===== src/rtl/cam_sensor_emulator.sv =====
// Camera-sensor transmitter: raster frames with programmable active size and
// blanking, filled with selectable test patterns, one pixel per clk.
module cam_sensor_emulator #(
  parameter int DATA_W   = 12,
  parameter int H_ACTIVE = 640,
  parameter int V_ACTIVE = 480,
  parameter int H_BLANK  = 16,
  parameter int V_FRONT  = 8,
  parameter int V_BACK   = 8,
  parameter int V_BLANK  = 64
) (
  input  logic              clk,
  input  logic              reset,
  input  logic              enable,
  input  logic [1:0]        pattern_sel,
  input  logic              cam_reset_n,
  output logic [DATA_W-1:0] cam_data,
  output logic              cam_lvalid,
  output logic              cam_fvalid,
  output logic              frame_done,
  output logic [15:0]       frame_count
);

  typedef enum logic [2:0] {
    S_IDLE, S_FRONT, S_LINE, S_HBLANK, S_BACK, S_VBLANK
  } state_t;

  state_t            state_q, state_d;
  logic [11:0]       col_q, col_d, row_q, row_d;
  logic [15:0]       cnt_q, cnt_d;
  logic [1:0]        pat_q, pat_d;
  logic [15:0]       frame_count_q, frame_count_d;
  logic [DATA_W-1:0] cam_data_q, cam_data_d;
  logic              lvalid_q, lvalid_d;
  logic              fvalid_q, fvalid_d;
  logic              done_q, done_d;
  logic [11:0]       pix;

  always_comb begin
    state_d       = state_q;
    col_d         = col_q;
    row_d         = row_q;
    cnt_d         = cnt_q;
    pat_d         = pat_q;
    frame_count_d = frame_count_q;
    case (state_q)
      S_IDLE: begin
        if (enable) begin
          state_d = S_FRONT;
          cnt_d   = 16'(V_FRONT - 1);
          pat_d   = pattern_sel;
        end
      end
      S_FRONT: begin
        if (cnt_q == 16'd0) begin
          state_d = S_LINE;
          col_d   = '0;
          row_d   = '0;
        end else begin
          cnt_d = cnt_q - 16'd1;
        end
      end
      S_LINE: begin
        if (col_q == 12'(H_ACTIVE - 1)) begin
          if (row_q < 12'(V_ACTIVE - 1)) begin
            state_d = S_HBLANK;
            cnt_d   = 16'(H_BLANK - 1);
          end else begin
            state_d = S_BACK;
            cnt_d   = 16'(V_BACK - 1);
          end
        end else begin
          col_d = col_q + 12'd1;
        end
      end
      S_HBLANK: begin
        if (cnt_q == 16'd0) begin
          state_d = S_LINE;
          col_d   = '0;
          row_d   = row_q + 12'd1;
        end else begin
          cnt_d = cnt_q - 16'd1;
        end
      end
      S_BACK: begin
        if (cnt_q == 16'd0) begin
          state_d       = S_VBLANK;
          cnt_d         = 16'(V_BLANK - 1);
          frame_count_d = frame_count_q + 16'd1;
        end else begin
          cnt_d = cnt_q - 16'd1;
        end
      end
      S_VBLANK: begin
        if (cnt_q == 16'd0) begin
          if (enable) begin
            state_d = S_FRONT;
            cnt_d   = 16'(V_FRONT - 1);
            pat_d   = pattern_sel;
          end else begin
            state_d = S_IDLE;
          end
        end else begin
          cnt_d = cnt_q - 16'd1;
        end
      end
      default: state_d = S_IDLE;
    endcase

    // Outputs are derived from the next state so the registered copies line up with it.
    fvalid_d = state_d inside {S_FRONT, S_LINE, S_HBLANK, S_BACK};
    lvalid_d = (state_d == S_LINE);
    done_d   = (state_q == S_BACK) && (state_d == S_VBLANK);
    case (pat_d)
      2'd0:    pix = col_d;
      2'd1:    pix = row_d;
      2'd2:    pix = (col_d[3] ^ row_d[3]) ? 12'hFFF : 12'h000;
      default: pix = col_d + row_d + frame_count_q[11:0];
    endcase
    cam_data_d = lvalid_d ? DATA_W'(pix) : '0;
  end

  always_ff @(posedge clk) begin
    if (reset || !cam_reset_n) begin
      state_q    <= S_IDLE;
      col_q      <= '0;
      row_q      <= '0;
      cnt_q      <= '0;
      pat_q      <= '0;
      cam_data_q <= '0;
      lvalid_q   <= 1'b0;
      fvalid_q   <= 1'b0;
      done_q     <= 1'b0;
    end else begin
      state_q    <= state_d;
      col_q      <= col_d;
      row_q      <= row_d;
      cnt_q      <= cnt_d;
      pat_q      <= pat_d;
      cam_data_q <= cam_data_d;
      lvalid_q   <= lvalid_d;
      fvalid_q   <= fvalid_d;
      done_q     <= done_d;
    end
  end

  // The sensor reset from camera_control leaves the completed-frame count alone.
  always_ff @(posedge clk) begin
    if (reset) begin
      frame_count_q <= '0;
    end else if (cam_reset_n) begin
      frame_count_q <= frame_count_d;
    end
  end

  assign cam_data    = cam_data_q;
  assign cam_lvalid  = lvalid_q;
  assign cam_fvalid  = fvalid_q;
  assign frame_done  = done_q;
  assign frame_count = frame_count_q;

endmodule

===== config.mk =====
export PLATFORM = asap7
export DESIGN_NAME = cam_sensor_emulator
export DESIGN_NICKNAME = d
export VERILOG_FILES = /design/src/rtl/cam_sensor_emulator.sv
export SDC_FILE = /design/constraint.sdc
export NUM_CORES = 1
export LEC_CHECK = 0
export BUFFER_PORTS_ARGS = -buffer_cell BUFx3_ASAP7_75t_R
export CAP_MARGIN = 40
export CORE_MARGIN = 1
export CORE_UTILIZATION = 56
export CORNER = TC
export CTS_CLUSTER_DIAMETER = 10
export CTS_CLUSTER_SIZE = 40
export DETAILED_ROUTE_END_ITERATION = 12
export PLACE_DENSITY_LB_ADDON = 0.12
export SETUP_SLACK_MARGIN = 50.0
export SLEW_MARGIN = 20
export SYNTH_ARGS = -nofsm -noshare
export SYNTH_HDL_FRONTEND = slang
export SYNTH_SLANG_ARGS = --single-unit

===== constraint.sdc =====
# times in ps, capacitances in fF
create_clock -name clk -period 685 [get_ports clk]
set_clock_uncertainty 5 [all_clocks]
set_input_delay 137 -clock clk [delete_from_list [all_inputs] [get_ports clk]]
set_output_delay 137 -clock clk [all_outputs]
set_load 3 [all_outputs]

==> results of run 1 <==
[final timing paths]
| check | from | to | slack, ps | cells after the start |
|---|---|---|---|---|
| worst max-delay path | cnt_q[3] | cam_data[11] | 58 | 17 |
| worst min-delay path | cnt_q[8] | cnt_q[8] | 65 | 2 |
| worst max register to register | cnt_q[3] | cam_data[11] | 58 | 17 |
| worst min register to register | cnt_q[8] | cnt_q[8] | 65 | 2 |
[layout make-up]
cell class                 count  area, um2
multi-input combinational    449       49.8
fill                         732       47.8
sequential                    76       22.2
timing repair buffer          88       7.93
inverter                      71       3.12
tap                           86       2.51
clock buffer                  13       1.79
clock inverter                 3      0.277
[sequential cells by signal, indices dropped and copies added, names as in the netlist]
register / count
cam_fvalid: 1
cam_data: 12
state_q: 3
frame_count: 16
col_q: 12
cam_lvalid: 1
frame_done: 1
pat_q: 2
row_q: 12
cnt_q: 16
[worst reg2reg max path, stage by stage (launching register included)]
cell and delay, ps:
DFFHQNx1 58, AND4x2 49, AND4x2 51, NAND2x2 14
BUFx6f 19, OR4x1 35, OAI21x1 16, FAx1 62
NOR2x1 28, FAx1 46, AOI22x1 23, AO221x1 38
AOI221x1 32, OA31x2 36, OA22x2 24, OR3x1 21
AND4x1 33, OA31x2 27
[where the power goes]
group	internal (mW)	switching (mW)	total, mW	leakage [nW]
clock network	0.0519	0.0507	0.103	2.70
logic	0.0246	0.0310	0.0556	72.7
registers	0.133	0.000940	0.134	16.7
total	0.209	0.0826	0.292	92.0
[stage by stage]
| stage | util [%] | instances | setup TNS, ps | power (mW) | hold WS, ps |
|---|---|---|---|---|---|
| after floorplan | - | 622 | 0 | 0.183 | 49.7 |
| after global placement | 61.3 | 744 | 0 | 0.191 | 50.9 |
| after detailed placement | 61.3 | 744 | -18.4 | 0.192 | 55.3 |
| after CTS | 64.3 | 779 | 0 | 0.291 | 64.7 |
| after global routing | 64.7 | 786 | 0 | 0.298 | 68.2 |
| final | 64.7 | 786 | 0 | 0.292 | 64.6 |
[what timing repair did]
item	in CTS	in global routing
endpoints found under the hold margin	0	0
setup endpoints to repair	4	2
pin swaps	15	15
setup buffers	19	7
resized for setup	4	0
[kinds of logic (layout without fill, tap and decap cells)]
| family | count (synthesis) | after routing | synth area share [%] |
|---|---|---|---|
| simple gates | 230 | 230 | 28.3 |
| compound gates | 179 | 179 | 27.5 |
| buf+inv | 97 | 175 | 6.57 |
| flops | 76 | 76 | 28.8 |
| xor+xnor | 24 | 24 | 5.02 |
| fa+ha+maj | 16 | 16 | 3.86 |
[layer usage]
metal / vias to the layer above / wire length, um
M5: 0 / 29
M4: 42 / 150
M2: 3286 / 627
M6: 0 / 0
M1: 2300 / -
M3: 376 / 851
M7: - / 0
[cell usage after synthesis, types with 3 or more instances]
| library cell | instances | share of area [%] |
|---|---|---|
| AOI21x1 | 20 | 3.0 |
| OR4x1 | 13 | 1.7 |
| AND2x2 | 58 | 6.6 |
| AND3x1 | 44 | 5.0 |
| AO221x1 | 8 | 1.5 |
| BUFx3 | 3 | 0.34 |
| OR5x1 | 3 | 0.45 |
| OR3x1 | 20 | 2.3 |
| NOR2x1 | 27 | 3.1 |
| NAND2x1 | 28 | 3.2 |
| MAJx2 | 4 | 0.68 |
| INVx1 | 70 | 4.0 |
| NOR3x1 | 3 | 0.63 |
| DFFHQNx1 | 76 | 29 |
| OA31x2 | 7 | 2.0 |
| OAI21x1 | 17 | 2.6 |
| XOR2x2 | 7 | 1.5 |
| OA21x2 | 37 | 4.9 |
| AO21x1 | 43 | 4.9 |
| NAND3x1 | 5 | 1.0 |
| AOI211x1 | 7 | 1.6 |
| BUFx2 | 23 | 2.2 |
| XNOR2x2 | 16 | 3.3 |
| OR2x2 | 13 | 1.5 |
| OA211x2 | 16 | 2.4 |
| AND4x1 | 7 | 0.93 |
| AND5x1 | 3 | 0.45 |
| FAx1 | 12 | 3.2 |
| AOI22x1 | 4 | 0.76 |
| AO32x1 | 8 | 1.2 |
==> impl_metrics.json, run 1 <==
{
  "status": "finished clean",
  "grt_max_degree": 40,
  "wirelength_um": 1660,
  "synthCells": 622,
  "ctsHtreeMaxLevel": 3,
  "tightest_slew_ps": 145,
  "fmax_mhz": 1600,
  "yosysUniqueCellTypes": 44,
  "crit_required_ps": 734,
  "finalHoldViolCount": 0,
  "wl_per_cell_um": 2.11,
  "fin_crit_ps": 627,
  "startpoint_type": "flip-flop",
  "die_h_um": 13.7,
  "hold_class": "reg -> reg",
  "ant_nets": 0,
  "clkSinkCount": 76,
  "crit_chain": "AND4x2 -> AND4x2 -> NAND2x2 -> BUFx6f -> OR4x1 -> OAI21x1 -> FAx1 -> NOR2x1 -> FAx1 -> AOI22x1 -> AO221x1 -> AOI221x1 -> OA31x2 -> OA22x2 -> OR3x1 -> AND4x1 -> OA31x2",
  "diodes": 0,
  "layout_setup_ws_ps": 58.0,
  "ys_seq_area_share_pct": 28.8,
  "grt_first_pass_wirelength_um": 2670,
  "dieArea_um2": 188,
  "setup_viol_count_final": 0,
  "drt-vias-per-instance": 7.64,
  "drv_cap": 0,
  "final_common_cell": "BUFx3",
  "slew_headroom_pct": 54.7,
  "io_pins": 37,
  "path_class": "reg -> reg",
  "layout-drive-gt1-share_pct": 39.4,
  "ir_worst_vdd_v": 0.00116,
  "grt_pass1_vias": 5371,
  "synth_fp_nets": 640,
  "gp_congestion": 0.567,
  "start_util_pct": 56.8,
  "globalRoute.busiestLayer": "M2",
  "clockBufferDepth": 2,
  "ys.flop_type": "DFFHQNx1",
  "drc": 0,
  "ys_ff_latch": 76,
  "cpLargestDelayFamily": "simple AND/OR/NAND/NOR gates",
  "fin_area_um2": 87.6,
  "use_m2_pct": 25.5,
  "drtIter0Drc": 152,
  "max_stage_delay_ps": 62,
  "dpl.hpwl_um": 1280,
  "post_dp_cell_area_um2": 83.0,
  "gr-usage-m3_pct": 22.7,
  "async_flop_share_pct": 0,
  "cts_buffers": 9,
  "track_usage_pct": 10.9,
  "insertion_delay_ps": 65,
  "syn2layout_area_growth_pct": 13.8,
  "num_vias": 6004,
  "worst-path-max-fanout": 7,
  "clkTransAtPathRegs_ps": 25,
  "synth_area_um2": 77.0,
  "mostFrequentLayoutCells": "84 x BUFx3, 76 x DFFHQNx1, 70 x INVx1",
  "power_density_nw_per_um2": 3330,
  "rsz0062_at_grt": "true",
  "period_share_pct": 91.5,
  "critPathArrivalTime_ps": 676,
  "use_m4_pct": 1.79,
  "cts_tree": "done",
  "grt_overflow_total": 0,
  "fp.coreArea_um2": 135,
  "cp.buffers_inverters": 1,
  "row_count": 43,
  "die_w_um": 13.7,
  "crit_slowest_cell": "FAx1",
  "endpoint_kind": "flip-flop",
  "cts_root_buf": "BUFx4",
  "io_buffers": 36,
  "post-place-ws_ps": -10.9,
  "finalMaxSlewViolations": 0,
  "nNetsFinal": 713,
  "drt-pass1-iter-count": 4,
  "avgSynthCellArea_um2": 0.124,
  "leakagePower_nw": 92.0,
  "cts_hold_buf": 0,
  "ys_warn_count": 1
}
Note: power is estimated with default switching activity, not from simulation.
==> run 2, diff against run 1 <==
--- a/config.mk
+++ b/config.mk
@@ -7,7 +7,7 @@
 export LEC_CHECK = 0
 export BUFFER_PORTS_ARGS = -buffer_cell BUFx3_ASAP7_75t_R
 export CAP_MARGIN = 40
-export CORE_MARGIN = 1
+export CORE_MARGIN = 1.2
 export CORE_UTILIZATION = 56
 export CORNER = TC
 export CTS_CLUSTER_DIAMETER = 10
==> run 2 against run 1 <==
Compared with the run above:
- final area is 4.3% higher
- clock-buffer cell count is 1 higher
- final cell count is 4.5% higher
- worst setup slack worse by 5.5 ps
- fmax is 0.86% lower
- hold slack worse by 0.46 ps
- die area is 5.9% higher
- register-to-register slack worse by 5 ps
- non-clock buffer count is 36 higher
- wire length is 7.3% higher
- global-route usage is 0.078 points lower
- sequential cell count stayed put
==> impl_metrics.json, run 2 (synthesized netlist as in run 1, its figures left out) <==
{
  "status": "finished clean",
  "r2r_cells": 28,
  "grt_overflow_total": 0,
  "wl_per_cell_um": 2.17,
  "slew_headroom_pct": 54.1,
  "setup_viol_count_final": 0,
  "power_density_nw_per_um2": 3420,
  "cts_buffers": 9,
  "nNetsFinal": 750,
  "min_from": "frame_count[12]",
  "wl_m3_um": 923,
  "max_stage_delay_ps": 62,
  "utilization_pct": 69.1,
  "num_vias": 6281,
  "power.total_uw": 312,
  "grt_first_pass_wirelength_um": 2740,
  "insertion_delay_ps": 65,
  "drt-pass1-iter-count": 4,
  "mostFrequentLayoutCells": "109 x BUFx3, 76 x DFFHQNx1, 70 x INVx1",
  "drc": 0,
  "start_util_pct": 58.2,
  "dpl.hpwl_um": 1310,
  "clkTransAtPathRegs_ps": 24,
  "cpLargestDelayFamily": "buffers and inverters",
  "clockBufferDepth": 2,
  "fp.coreArea_um2": 132,
  "m4_wirelength_um": 204,
  "path_class": "reg -> reg",
  "ir_worst_vdd_v": 0.00136,
  "hold_class": "reg -> reg",
  "ant_nets": 0,
  "r2r_slack_ps": 53,
  "whs_path_depth": 1,
  "period_share_pct": 92.3,
  "clkSinkCount": 76,
  "syn2layout_area_growth_pct": 18.7,
  "endpoint_kind": "flip-flop",
  "fin_crit_ps": 632,
  "track_usage_pct": 10.8,
  "fin_tns_setup_ps": 0,
  "cts_tree": "done",
  "wl_m2_um": 619,
  "tightest_slew_ps": 147,
  "cp.depth": 28,
  "finalMaxSlewViolations": 0,
  "timing.critical_path.mode_cell": "BUFx6f",
  "io_pins": 37,
  "crit_slowest_cell": "DFFHQNx1",
  "critPathArrivalTime_ps": 680,
  "reg2reg_to": "cam_data[11]",
  "leakagePower_nw": 98.3,
  "hold_end": "frame_count[12]",
  "diodes": 0,
  "grt_pass1_vias": 5637,
  "drt-vias-per-instance": 7.65,
  "wirelength_um": 1780,
  "io_buffers": 36,
  "drtIter0Drc": 199,
  "gp_congestion": 0.603,
  "cts_hold_buf": 0,
  "worst-path-max-fanout": 5,
  "die_w_um": 14.1,
  "startpoint_type": "flip-flop",
  "rsz0062_at_grt": "true",
  "die_h_um": 14.1,
  "row_count": 42,
  "cts_root_buf": "BUFx4",
  "final_common_cell": "BUFx3",
  "layout-drive-gt1-share_pct": 42.5,
  "top_layer": "M5",
  "grt_max_degree": 40,
  "crit_required_ps": 732,
  "drv_cap": 0,
  "finalHoldViolCount": 0,
  "dieArea_um2": 199,
  "cp.buffers_inverters": 20,
  "fmax_mhz": 1580,
  "reg2reg_from": "cnt_q[0]",
  "ctsHtreeMaxLevel": 3
}
[run 2: how the worst max path moves through the flow]
| stage | start | end | slack (ps) |
|---|---|---|---|
| final | cnt_q[0] | cam_data[11] | 53 |
| after CTS | cnt_q[12] | cam_data[10] | 50 |
| after floorplan | cnt_q[0] | cam_data[11] | 23 |
| after global routing | cnt_q[0] | cam_data[11] | 43 |
| after detailed placement | cnt_q[3] | cam_data[11] | -15 |
| after global placement | cnt_q[3] | cam_data[11] | -0.1 |
[run 2: worst reg2reg max path: cells and delay by family (launching register included)]
kind                      cells  stage delay, ps
and+or+nand+nor               4             151
AOI/OAI and AO/OA             3              64
xor gates and xnor gates      1              36
DFF                           1              62
buffers and inverters        20             303
[run 2: per-stage QoR]
stage	hold slack (ps)	cells	setup WS [ps]	cell area [um2]
after floorplan	49.7	622	23.0	77.0
after global placement	50.9	745	-0.142	83.2
after detailed placement	53.1	745	-15.3	83.2
after CTS	64.5	803	49.8	89.0
after global routing	67.4	821	43.0	91.4
final	64.2	821	52.6	91.4
[run 2: cell type report]
| class | count | area, um2 |
|---|---|---|
| multi-input cells | 450 | 50.0 |
| fillers | 674 | 40.9 |
| flip-flops and latches | 76 | 22.2 |
| repair buffers | 124 | 11.7 |
| inverters | 71 | 3.12 |
| well taps | 84 | 2.45 |
| clock buffers | 14 | 1.82 |
| clock inverters | 2 | 0.146 |
[run 2: power breakdown]
part / switching, mW / internal (mW) / leakage [nW]
clock: 0.0475 / 0.0508 / 2.52
combinational: 0.0368 / 0.0433 / 79.1
sequential: 0.00110 / 0.133 / 16.7
total: 0.0854 / 0.227 / 98.3
[run 2: metal layers]
metal	vias to the layer above	global-route usage [%]
M1	2379	-
M7	-	0
M6	0	0
M2	3392	24.2
M5	0	2.08
M4	49	2.74
M3	461	23.1
[run 2: what timing repair did]
| item | CTS | global route |
|---|---|---|
| pin swaps | 15 | 18 |
| setup endpoints to repair | 4 | 2 |
| gates resized for setup | 4 | 14 |
| setup buffers | 41 | 18 |
| gates cloned | 1 | 0 |
==> run 3, diff against run 2 <==
--- a/config.mk
+++ b/config.mk
@@ -5,15 +5,17 @@
 export SDC_FILE = /design/constraint.sdc
 export NUM_CORES = 1
 export LEC_CHECK = 0
+export ABC_CLOCK_PERIOD_IN_PS = 685
 export BUFFER_PORTS_ARGS = -buffer_cell BUFx3_ASAP7_75t_R
 export CAP_MARGIN = 40
 export CORE_MARGIN = 1.2
-export CORE_UTILIZATION = 56
+export CORE_UTILIZATION = 25
 export CORNER = TC
 export CTS_CLUSTER_DIAMETER = 10
 export CTS_CLUSTER_SIZE = 40
 export DETAILED_ROUTE_END_ITERATION = 12
 export PLACE_DENSITY_LB_ADDON = 0.12
+export REMOVE_ABC_BUFFERS = 1
 export SETUP_SLACK_MARGIN = 50.0
 export SLEW_MARGIN = 20
 export SYNTH_ARGS = -nofsm -noshare
==> run 3 against run 2 <==
Compared with the run above:
- utilization decreased by 39 points
- clock power increased by 5%
- via count decreased by 5.7%
- hold slack got worse by 0.80 ps
- sequential share of layout area increased by 0.082 points
- wire length increased by 9.9%
- clock-buffer cell count decreased by 1
- critical endpoint is now cam_data[10]
==> impl_metrics.json, run 3 (synthesized netlist as in run 1, its figures left out) <==
{
  "endpoint_kind": "flip-flop",
  "grt_max_degree": 40,
  "drtIter0Drc": 124,
  "worst-path-max-fanout": 6,
  "syn2layout_area_growth_pct": 18.3,
  "row_count": 64,
  "post_dp_cell_area_um2": 85.2,
  "finalMaxSlewViolations": 0,
  "crit_path_end": "cam_data[10]",
  "ant_nets": 0,
  "io_buffers": 36,
  "period_share_pct": 90.8,
  "fp.coreArea_um2": 302,
  "min_from": "cnt_q[15]",
  "crit_required_ps": 745,
  "ir_worst_vdd_v": 0.000842,
  "die_h_um": 19.9,
  "rsz0062_at_grt": "true",
  "drc": 0,
  "io_pins": 37,
  "status": "finished clean",
  "tightest_slew_ps": 154,
  "startpoint_type": "flip-flop",
  "drt-vias-per-instance": 6.96,
  "grt_pass1_vias": 5343,
  "leakagePower_nw": 96.8,
  "slew_headroom_pct": 51.8,
  "track_usage_pct": 6.03,
  "wl_m3_um": 930,
  "wl_m2_um": 868,
  "critPathArrivalTime_ps": 683,
  "path_class": "reg -> reg",
  "setup_viol_count_final": 0,
  "start_util_pct": 25.5,
  "hold_class": "reg -> reg",
  "mostFrequentLayoutCells": "104 x BUFx3, 76 x DFFHQNx1, 70 x INVx1",
  "cts_root_buf": "BUFx4",
  "wl_per_cell_um": 2.30,
  "clkSinkCount": 76,
  "fillers": 1425,
  "fin_cells": 851,
  "gp_congestion": 0.541,
  "grt_first_pass_wirelength_um": 2960,
  "dieArea_um2": 398,
  "crit_chain": "AND5x2 -> AND4x2 -> BUFx6f -> AND2x4 -> BUFx6f -> NAND2x2 -> OA211x2 -> AO21x2 -> FAx1 -> AND2x2 -> OR2x2 -> AO221x1 -> OA211x2 -> MAJx2 -> MAJx2 -> XNOR2x2 -> OA221x2",
  "power.total_uw": 298,
  "cts_buffers": 9,
  "die_w_um": 19.9,
  "r2r_slack_ps": 63,
  "dp.cells": 796,
  "finalHoldViolCount": 0,
  "layout-drive-gt1-share_pct": 41.8,
  "num_vias": 5923,
  "diodes": 0,
  "power_density_nw_per_um2": 3270,
  "dpl.hpwl_um": 1520,
  "final_common_cell": "BUFx3",
  "crit_path_start": "cnt_q[13]",
  "max_stage_delay_ps": 69,
  "reg2reg_from": "cnt_q[13]",
  "grt_overflow_total": 0,
  "fin_area_um2": 91.1,
  "m4_wirelength_um": 118,
  "crit_slowest_cell": "FAx1",
  "fmax_mhz": 1610,
  "fin_crit_ps": 622,
  "drv_cap": 0,
  "ctsHtreeMaxLevel": 3,
  "cts_tree": "done",
  "nNetsFinal": 736,
  "clkTransAtPathRegs_ps": 26,
  "wirelength_um": 1960,
  "clockBufferDepth": 2,
  "reg2reg_to": "cam_data[10]",
  "insertion_delay_ps": 67,
  "r2r_cells": 17,
  "drt-pass1-iter-count": 4
}
==> run 3: stage by stage <==
stage	hold slack, ps	util, %	worst slack, ps	TNS (ps)
floorplan	49.7	-	-10.3	-20.5
detailed placement	52.0	28.2	-14.0	-21.6
global route	67.5	30.1	41.8	0
CTS	63.6	29.6	51.9	0
global placement	51.1	28.2	-6.03	-7.31
finish	63.4	30.1	62.7	0
==> run 3: what timing repair did <==
item                                    CTS  global route
endpoints found under the setup margin    4             2
pin swaps                                16            13
setup buffers                            24            15
hold buffers                              0             0
resized for setup                         2             6
==> run 3: per-layer routing <==
metal,GRT usage [%],vias to the layer above,part of all wire [%]
M6,0,0,0
M5,1.33,0,2.0
M2,14.7,3334,44
M4,1.45,33,6.0
M3,11.8,209,48
M7,0,-,0
M1,-,2347,-
==> run 3: power by group <==
part | total (mW) | switching, mW | internal (mW)
logic | 0.0610 | 0.0329 | 0.0280
registers | 0.134 | 0.000903 | 0.133
clock network | 0.103 | 0.0523 | 0.0508
==> run 3: area by class of cell <==
type                       instances  area, um2  share of cell area (%)
clock buffer                      13       1.75                    1.92
clock inverter                     3      0.292                   0.320
inverter                          71       3.12                    3.43
multi-input combinational        449       49.9                    54.8
tap                              128       3.73                    4.10
sequential                        76       22.2                    24.3
timing repair buffer             111       10.1                    11.1
==> run 3: worst min path at each step <==
stage | end | slack [ps] | cells past startpoint
after floorplan | cnt_q[15] | 50 | 1
after global placement | cnt_q[15] | 51 | 1
after detailed placement | cnt_q[15] | 52 | 1
after CTS | frame_count[12] | 64 | 1
after global routing | cnt_q[15] | 68 | 2
final | cnt_q[15] | 63 | 2
==> run 3: critical path: cells and delay by family, from the launching register on <==
kind	cells	cell delay [ps]
xor gates and xnor gates	1	27
DFF	1	60
adders and majority gates	3	128
and+or+nand+nor	6	183
AOI/OAI and AO/OA	5	174
buffers and inverters	2	41
